File: src/rtl/mm_sequencer.sv
`timescale 1ns/1ps
`default_nettype none
// ============================================================================
// Module      : mm_sequencer
// Description : Command-driven sequencer for one matrix-multiply pass on a
//               systolic array. On an accepted command it reads SYS_ROWS
//               weight rows from the buffer (highest row first). It then reads
//               N activation rows (lowest row first) and forwards each row to
//               the array one cycle after the read. It then issues the MATMUL
//               instruction and a start pulse, and waits for the array to
//               report completion before pulsing done.
//
// Ports       : clk, rst        clock, synchronous active-high reset
//               cmd_valid       command offered (accepted only while idle)
//               cmd_ready       high iff the sequencer is idle
//               cmd_w_base      weight-row base address
//               cmd_a_base      activation-row base address
//               cmd_a_rows      activation row count N (1..A_ROWS_MAX legal)
//               mem_rd_en       buffer read strobe
//               mem_addr        buffer read address (0 when not reading)
//               mem_rdata       buffer read data, one cycle after mem_rd_en
//               w_valid, wdata  weight row to array (data zeroed when invalid)
//               if_valid,if_data activation row to array (zeroed when invalid)
//               instr_valid,instr MATMUL instruction to array
//               start           one-cycle start pulse to array
//               acc_ready       array completion level
//               busy, done, err not idle / completion pulse / bad-command pulse
//
// Revision    : 1.0 - initial release
// ============================================================================
module mm_sequencer #(
    parameter int                    SYS_ROWS     = 4,
    parameter int                    SYS_COLS     = 4,
    parameter int                    W_BITWIDTH   = 8,
    parameter int                    ADDR_W       = 10,
    parameter int                    A_ROWS_MAX   = 16,
    parameter int                    INSTR_SIZE   = 2,
    parameter logic [INSTR_SIZE-1:0] INSTR_MATMUL = 2'b11,
    parameter int                    MIN_WAIT     = 2
) (
    input  logic                                 clk,
    input  logic                                 rst,

    input  logic                                 cmd_valid,
    output logic                                 cmd_ready,
    input  logic [ADDR_W-1:0]                    cmd_w_base,
    input  logic [ADDR_W-1:0]                    cmd_a_base,
    input  logic [$clog2(A_ROWS_MAX+1)-1:0]      cmd_a_rows,

    output logic                                 mem_rd_en,
    output logic [ADDR_W-1:0]                    mem_addr,
    input  logic [SYS_COLS*W_BITWIDTH-1:0]       mem_rdata,

    output logic [SYS_COLS-1:0]                  w_valid,
    output logic [SYS_COLS*W_BITWIDTH-1:0]       wdata,
    output logic [SYS_COLS-1:0]                  if_valid,
    output logic [SYS_COLS*W_BITWIDTH-1:0]       if_data,

    output logic                                 instr_valid,
    output logic [INSTR_SIZE-1:0]                instr,
    output logic                                 start,
    input  logic                                 acc_ready,

    output logic                                 busy,
    output logic                                 done,
    output logic                                 err
);

    // ------------------------------------------------------------------------
    // Constants
    // ------------------------------------------------------------------------
    localparam int c_N_W    = $clog2(A_ROWS_MAX + 1);
    localparam int c_S_W    = $clog2(SYS_ROWS + 1);
    // One row counter serves both load phases, so it must hold either count.
    localparam int c_CNT_W  = (c_N_W > c_S_W) ? c_N_W : c_S_W;
    // +2 keeps the width non-zero when MIN_WAIT is 0.
    localparam int c_WAIT_W = $clog2(MIN_WAIT + 2);

    localparam logic [3:0] c_ST_IDLE   = 4'd0;
    localparam logic [3:0] c_ST_LOAD_W = 4'd1;
    localparam logic [3:0] c_ST_GAP_W  = 4'd2;
    localparam logic [3:0] c_ST_LOAD_A = 4'd3;
    localparam logic [3:0] c_ST_GAP_A  = 4'd4;
    localparam logic [3:0] c_ST_DRAIN  = 4'd5;
    localparam logic [3:0] c_ST_INSTR  = 4'd6;
    localparam logic [3:0] c_ST_START  = 4'd7;
    localparam logic [3:0] c_ST_WAIT   = 4'd8;
    localparam logic [3:0] c_ST_DONE   = 4'd9;
    localparam logic [3:0] c_ST_ERR    = 4'd10;

    // ------------------------------------------------------------------------
    // State and datapath registers
    // ------------------------------------------------------------------------
    logic [3:0]          r_state;
    logic [3:0]          w_state_nxt;
    logic [c_CNT_W-1:0]  r_cnt;
    logic [c_CNT_W-1:0]  w_cnt_nxt;
    logic [c_WAIT_W-1:0] r_wait_cnt;
    logic [c_WAIT_W-1:0] w_wait_cnt_nxt;
    logic [ADDR_W-1:0]   r_w_base;
    logic [ADDR_W-1:0]   w_w_base_nxt;
    logic [ADDR_W-1:0]   r_a_base;
    logic [ADDR_W-1:0]   w_a_base_nxt;
    logic [c_N_W-1:0]    r_a_rows;
    logic [c_N_W-1:0]    w_a_rows_nxt;
    logic                r_w_valid;
    logic                r_if_valid;

    // ------------------------------------------------------------------------
    // Decode helpers
    // ------------------------------------------------------------------------
    logic              w_accept;
    logic              w_rows_bad;
    logic              w_last_w;
    logic              w_last_a;
    logic              w_wait_exit;
    logic              w_in_load_w;
    logic              w_in_load_a;
    logic [ADDR_W-1:0] w_addr_w;
    logic [ADDR_W-1:0] w_addr_a;

    assign w_accept    = cmd_valid && (r_state == c_ST_IDLE);
    assign w_rows_bad  = (cmd_a_rows == '0) ||
                         (cmd_a_rows > c_N_W'(A_ROWS_MAX));
    assign w_in_load_w = (r_state == c_ST_LOAD_W);
    assign w_in_load_a = (r_state == c_ST_LOAD_A);
    assign w_last_w    = (r_cnt == c_CNT_W'(SYS_ROWS - 1));
    assign w_last_a    = (r_cnt == (c_CNT_W'(r_a_rows) - c_CNT_W'(1)));
    // acc_ready only counts once the minimum settle time has elapsed.
    assign w_wait_exit = (r_wait_cnt >= c_WAIT_W'(MIN_WAIT)) && acc_ready;

    // Weights are fetched top row first; address arithmetic wraps naturally.
    assign w_addr_w = r_w_base + ADDR_W'(SYS_ROWS - 1) - ADDR_W'(r_cnt);
    assign w_addr_a = r_a_base + ADDR_W'(r_cnt);

    // ------------------------------------------------------------------------
    // Next-state logic
    // ------------------------------------------------------------------------
    always_comb begin
        w_state_nxt    = r_state;
        w_cnt_nxt      = r_cnt;
        w_wait_cnt_nxt = r_wait_cnt;
        w_w_base_nxt   = r_w_base;
        w_a_base_nxt   = r_a_base;
        w_a_rows_nxt   = r_a_rows;

        case (r_state)
            c_ST_IDLE: begin
                if (w_accept) begin
                    // Fields are captured once; later changes are ignored.
                    w_w_base_nxt = cmd_w_base;
                    w_a_base_nxt = cmd_a_base;
                    w_a_rows_nxt = cmd_a_rows;
                    w_cnt_nxt    = '0;
                    w_state_nxt  = w_rows_bad ? c_ST_ERR : c_ST_LOAD_W;
                end
            end
            c_ST_LOAD_W: begin
                if (w_last_w) begin
                    w_state_nxt = c_ST_GAP_W;
                end else begin
                    w_cnt_nxt = r_cnt + c_CNT_W'(1);
                end
            end
            c_ST_GAP_W: begin
                w_cnt_nxt   = '0;
                w_state_nxt = c_ST_LOAD_A;
            end
            c_ST_LOAD_A: begin
                if (w_last_a) begin
                    w_state_nxt = c_ST_GAP_A;
                end else begin
                    w_cnt_nxt = r_cnt + c_CNT_W'(1);
                end
            end
            c_ST_GAP_A: w_state_nxt = c_ST_DRAIN;
            c_ST_DRAIN: w_state_nxt = c_ST_INSTR;
            c_ST_INSTR: w_state_nxt = c_ST_START;
            c_ST_START: begin
                w_wait_cnt_nxt = '0;
                w_state_nxt    = c_ST_WAIT;
            end
            c_ST_WAIT: begin
                if (w_wait_exit) begin
                    w_state_nxt = c_ST_DONE;
                end else if (r_wait_cnt < c_WAIT_W'(MIN_WAIT)) begin
                    // Saturate: only the ">= MIN_WAIT" fact matters afterwards.
                    w_wait_cnt_nxt = r_wait_cnt + c_WAIT_W'(1);
                end
            end
            c_ST_DONE: w_state_nxt = c_ST_IDLE;
            c_ST_ERR:  w_state_nxt = c_ST_IDLE;
            default:   w_state_nxt = c_ST_IDLE;
        endcase
    end

    // ------------------------------------------------------------------------
    // Registers
    // ------------------------------------------------------------------------
    always_ff @(posedge clk) begin
        if (rst) begin
            r_state    <= c_ST_IDLE;
            r_cnt      <= '0;
            r_wait_cnt <= '0;
            r_w_base   <= '0;
            r_a_base   <= '0;
            r_a_rows   <= '0;
            r_w_valid  <= 1'b0;
            r_if_valid <= 1'b0;
        end else begin
            r_state    <= w_state_nxt;
            r_cnt      <= w_cnt_nxt;
            r_wait_cnt <= w_wait_cnt_nxt;
            r_w_base   <= w_w_base_nxt;
            r_a_base   <= w_a_base_nxt;
            r_a_rows   <= w_a_rows_nxt;
            // Read data returns one cycle after the strobe, so the valid
            // flags are the strobe delayed by one cycle, split by phase.
            r_w_valid  <= w_in_load_w;
            r_if_valid <= w_in_load_a;
        end
    end

    // ------------------------------------------------------------------------
    // Outputs
    // ------------------------------------------------------------------------
    assign cmd_ready   = (r_state == c_ST_IDLE);
    assign busy        = (r_state != c_ST_IDLE);
    assign done        = (r_state == c_ST_DONE);
    assign err         = (r_state == c_ST_ERR);
    assign start       = (r_state == c_ST_START);
    assign instr_valid = (r_state == c_ST_INSTR);
    assign instr       = instr_valid ? INSTR_MATMUL : '0;

    assign mem_rd_en   = w_in_load_w || w_in_load_a;
    assign mem_addr    = w_in_load_w ? w_addr_w :
                         w_in_load_a ? w_addr_a : '0;

    assign w_valid     = {SYS_COLS{r_w_valid}};
    assign if_valid    = {SYS_COLS{r_if_valid}};
    assign wdata       = r_w_valid  ? mem_rdata : '0;
    assign if_data     = r_if_valid ? mem_rdata : '0;

endmodule
`default_nettype wire

File: config.mk
export PLATFORM = ihp-sg13g2
export DESIGN_NAME = mm_sequencer
export DESIGN_NICKNAME = d
export VERILOG_FILES = /design/src/rtl/mm_sequencer.sv
export SDC_FILE = /design/constraint.sdc
export NUM_CORES = 1
export LEC_CHECK = 0
export BUFFER_PORTS_ARGS = -buffer_cell sg13g2_buf_2
export CORE_ASPECT_RATIO = 0.6
export CORE_MARGIN = 22
export CORE_UTILIZATION = 52
export DETAILED_ROUTE_END_ITERATION = 10
export PLACE_DENSITY = 0.81
export RECOVER_POWER = 50
export SLEW_MARGIN = 30
export SYNTH_ARGS = -nofsm -noshare
export SYNTH_HDL_FRONTEND = slang
export SYNTH_SLANG_ARGS = --single-unit
File: constraint.sdc
create_clock -name clk -period 1.5 [get_ports clk]
set_clock_uncertainty 0.05 [all_clocks]
set_input_delay 0.15 -clock clk [delete_from_list [all_inputs] [get_ports clk]]
set_output_delay 0.15 -clock clk [all_outputs]
set_load 0.02 [all_outputs]
==> results.yml <==
status:
  status: "complete, but fails checks"
  violations: "setup timing"
clock_network:
  cts_root_buf: "buf_8"
  clk_pin_slew_worst_paths_ps: 30
  clock-sinks: 38
  cts_tree: "built"
  clk_latency_ps: 170
  holdBufCountCts: 0
  numCtsBuffers: 9
  htree_levels: 3
  cts.path.max_buffers: 2
grt:
  grt_pass1_wl_mm: 26.74
  grt_max_degree: 9
  use_metal4: 0.0009944
  use_metal2: 0.2414
  grt_pass1_vias: 3905
  grt_antenna_before_repair: 0
  grt_use_total: 0.1000
  grt_use_metal3: 0.1666
  gr-max-usage-layer: "Metal2"
  gr-total-overflow: 0
critical_path:
  rr_startpoint: "r_cnt[2]$_SDFFE_PP0P_"
  rr_worst_depth: 8
  crit_buf_inv: 3
  cp-end-kind: "primary output"
  path_cells: "a21o_1, a221oi_1, buf_2, nor3_2, or3_1, buf_1, nor2_1, o21ai_1, o21ai_1, buf_2"
  cp_max_fo: 6
  cp_top_family: "compound AO/OA/AOI/OAI gates"
  worstSetupPathType: "reg2out"
  worst_path_max_delay_cell: "dfrbpq_2"
  crit_arrival_ps: 1480
  r2r_end: "r_state[0]$_SDFFE_PP0P_"
  cp_data_required_time_ps: 1300
  setup.worst_path.start_class: "register"
  reg2reg_slack_ps: 10
  cp_slowest_stage_delay_ps: 210
route:
  drc_errors: 0
  vias_per_cell: 5.742
  routed_wl_mm: 18.15
  drtIter0Drc: 353
  wl_metal2_mm: 8.782
  dr_total_vias: 4014
  detail-route-antenna-nets: 0
  wl_per_cell_um: 25.96
  wl_metal4_um: 844
  wl_metal3_mm: 8.438
  first_pass_iters: 4
min_path:
  min_path_cells: 3
  hold_path_startpoint: "cmd_w_base[5]"
  hold_end: "r_w_base[5]$_SDFFE_PP0P_"
  min-delay-path-class: "in2reg"
sta:
  layout_worst_path_cycle_share: 1.123
  slew-limit-headroom: 0.8697
  tightest_slew_ps: 326.8
  final_max_slew_viol_count: 0
  layout_setup_ws_ps: -184.0
  rsz0062_at_grt: "yes"
  setup_viol: 8
  drv_fanout: 0
  finalHoldViolations: 0
  fin_crit_ps: 1684
  fmax_ghz: 0.5938
placement:
  port_buffers: 151
  dp_hpwl_mm: 15.28
  routabilityCongestion: 0.6476
  dpl_cell_area_mm2: 0.007613
final_layout:
  final_area_mm2: 0.007960
  nets: 760
  final_util: 0.6853
  fillers: 658
  diodes: 0
  area_delta_synth_final_pct: 30.53
  drive_gt1_frac: 0.2132
yosys:
  synth_most_common_cell: "and2_1"
  synth_area_leader_cell: "dfrbpq_1"
  synth_cell_types: 40
  synth.avg_cell_area_um2: 12.81
  ys_ff_latch: 38
  synth_top_area_frac: 0.3053
  syn_inst: 476
  yosysWarnings: 1
  synth_ff_type: "dfrbpq_1"
  ys_seq_area_frac: 0.3053
  synth_area_leaders: "dfrbpq_1 31%, and2_1 11%, nand2_1 8.3%"
  synthTopCellsByCount: "71 x and2_1, 70 x nand2_1, 39 x a21oi_1, 38 x dfrbpq_1, 31 x buf_1"
  synth_area_mm2: 0.006098
pwr:
  powerDensity_mw_per_mm2: 583.3
  ir_worst_vdd_v: 0.006649
  power.total_mw: 4.643
  leakagePower_nw: 262.9
floorplanning:
  coreArea_mm2: 0.01162
  tap_cells: 0
  io_pins: 152
  die-area_mm2: 0.02351
  die_h_um: 127.9
  rows: 22
  initial_utilization: 0.5250
  die_w_um: 183.8
run:
  drv_cap: 0
[cells in the final DEF (no fill, tap or decap), types with 3 or more instances in the layout]
master,instances
and3_1,4
nand2b_1,15
dfrbpq_1,31
inv_1,11
nand3_1,24
nand3b_1,6
nor2_1,27
dfrbpq_2,7
xor2_1,11
tiehi,38
a22oi_1,3
nand2_1,70
nor2b_1,6
buf_2,105
nor3_1,11
buf_8,11
or2_1,5
a21o_1,8
buf_1,117
a221oi_1,6
a21oi_1,37
nor3_2,6
mux2_1,5
and2_1,70
o21ai_1,24
xnor2_1,11
nor2b_2,4
nand4_1,5
nand2_2,3
[power by group]
part           internal, mW  switching, mW  total, mW
Combinational         0.852           1.25       2.10
Sequential             1.65          0.174       1.83
Clock                 0.444          0.269      0.713
[per-stage QoR]
stage | std cells | TNS [ps] | worst slack [ps] | hold WS, ps
6_report | 699 | -1128 | -184.0 | 103.2
5_1_grt | 699 | -2432 | -283.8 | 87.56
4_1_cts | 689 | -824.0 | -140.3 | 87.84
3_5_place_dp | 670 | -54.05 | -30.61 | 262.6
3_3_place_gp | 670 | 0 | 41.90 | 259.6
2_1_floorplan | 513 | 0 | 94.89 | 205.8
[kinds of logic (layout without fill, tap and decap cells)]
| group | after synthesis | count (layout) | synth area share |
|---|---|---|---|
| flops | 38 | 38 | 0.3053 |
| simple gates | 270 | 270 | 0.3966 |
| mux | 5 | 5 | 0.01488 |
| xor+xnor | 22 | 22 | 0.05237 |
| compound gates | 80 | 80 | 0.1300 |
| other cells | 1 | 38 | 0.001190 |
| buf+inv | 60 | 246 | 0.09967 |
[final cells by class]
class	count	area (µm²)	share of cell area
multi-input combinational	377	3674	0.4616
sequential	38	1874	0.2355
timing repair buffer	224	1849	0.2323
tie	38	275.8	0.03465
clock buffer	9	212.3	0.02667
inverter	11	63.50	0.007978
clock inverter	2	10.89	0.001368
[tightest hold or removal path, cell delays in order]
cell and delay [ps]:
buf_2 60, nand2_1 30, a21oi_1 50
[layer usage]
metal	vias up	share of wire
Metal5	-	0.0045
Metal4	7	0.047
Metal3	191	0.46
Metal2	1822	0.48
Metal1	1994	-
[state kept, by name (all words and copies together) (netlist names)]
name / flops
r_state: 4
r_a_base: 10
r_w_valid: 1
r_wait_cnt: 2
r_a_rows: 5
r_cnt: 5
r_w_base: 10
r_if_valid: 1
[worst max path at each step]
stage	start	end	slack, ps	cells past startpoint
5_1_grt	r_cnt[0]$_SDFFE_PP0P_	mem_addr[9]	-280	8
3_3_place_gp	r_cnt[0]$_SDFFE_PP0P_	mem_addr[9]	40	9
2_1_floorplan	r_cnt[0]$_SDFFE_PP0P_	mem_addr[7]	90	8
6_report	r_cnt[0]$_SDFFE_PP0P_	mem_addr[5]	-180	10
4_1_cts	r_cnt[0]$_SDFFE_PP0P_	mem_addr[6]	-140	10
3_5_place_dp	r_cnt[0]$_SDFFE_PP0P_	mem_addr[9]	-30	9
[what timing repair did]
action                                 CTS  global route
pin swaps                               14            18
setup buffers                            8            10
setup endpoints to repair                8            20
gates resized for setup                 10            12
endpoints found under the hold margin    0             0
Power figures use the tool's default switching activity.
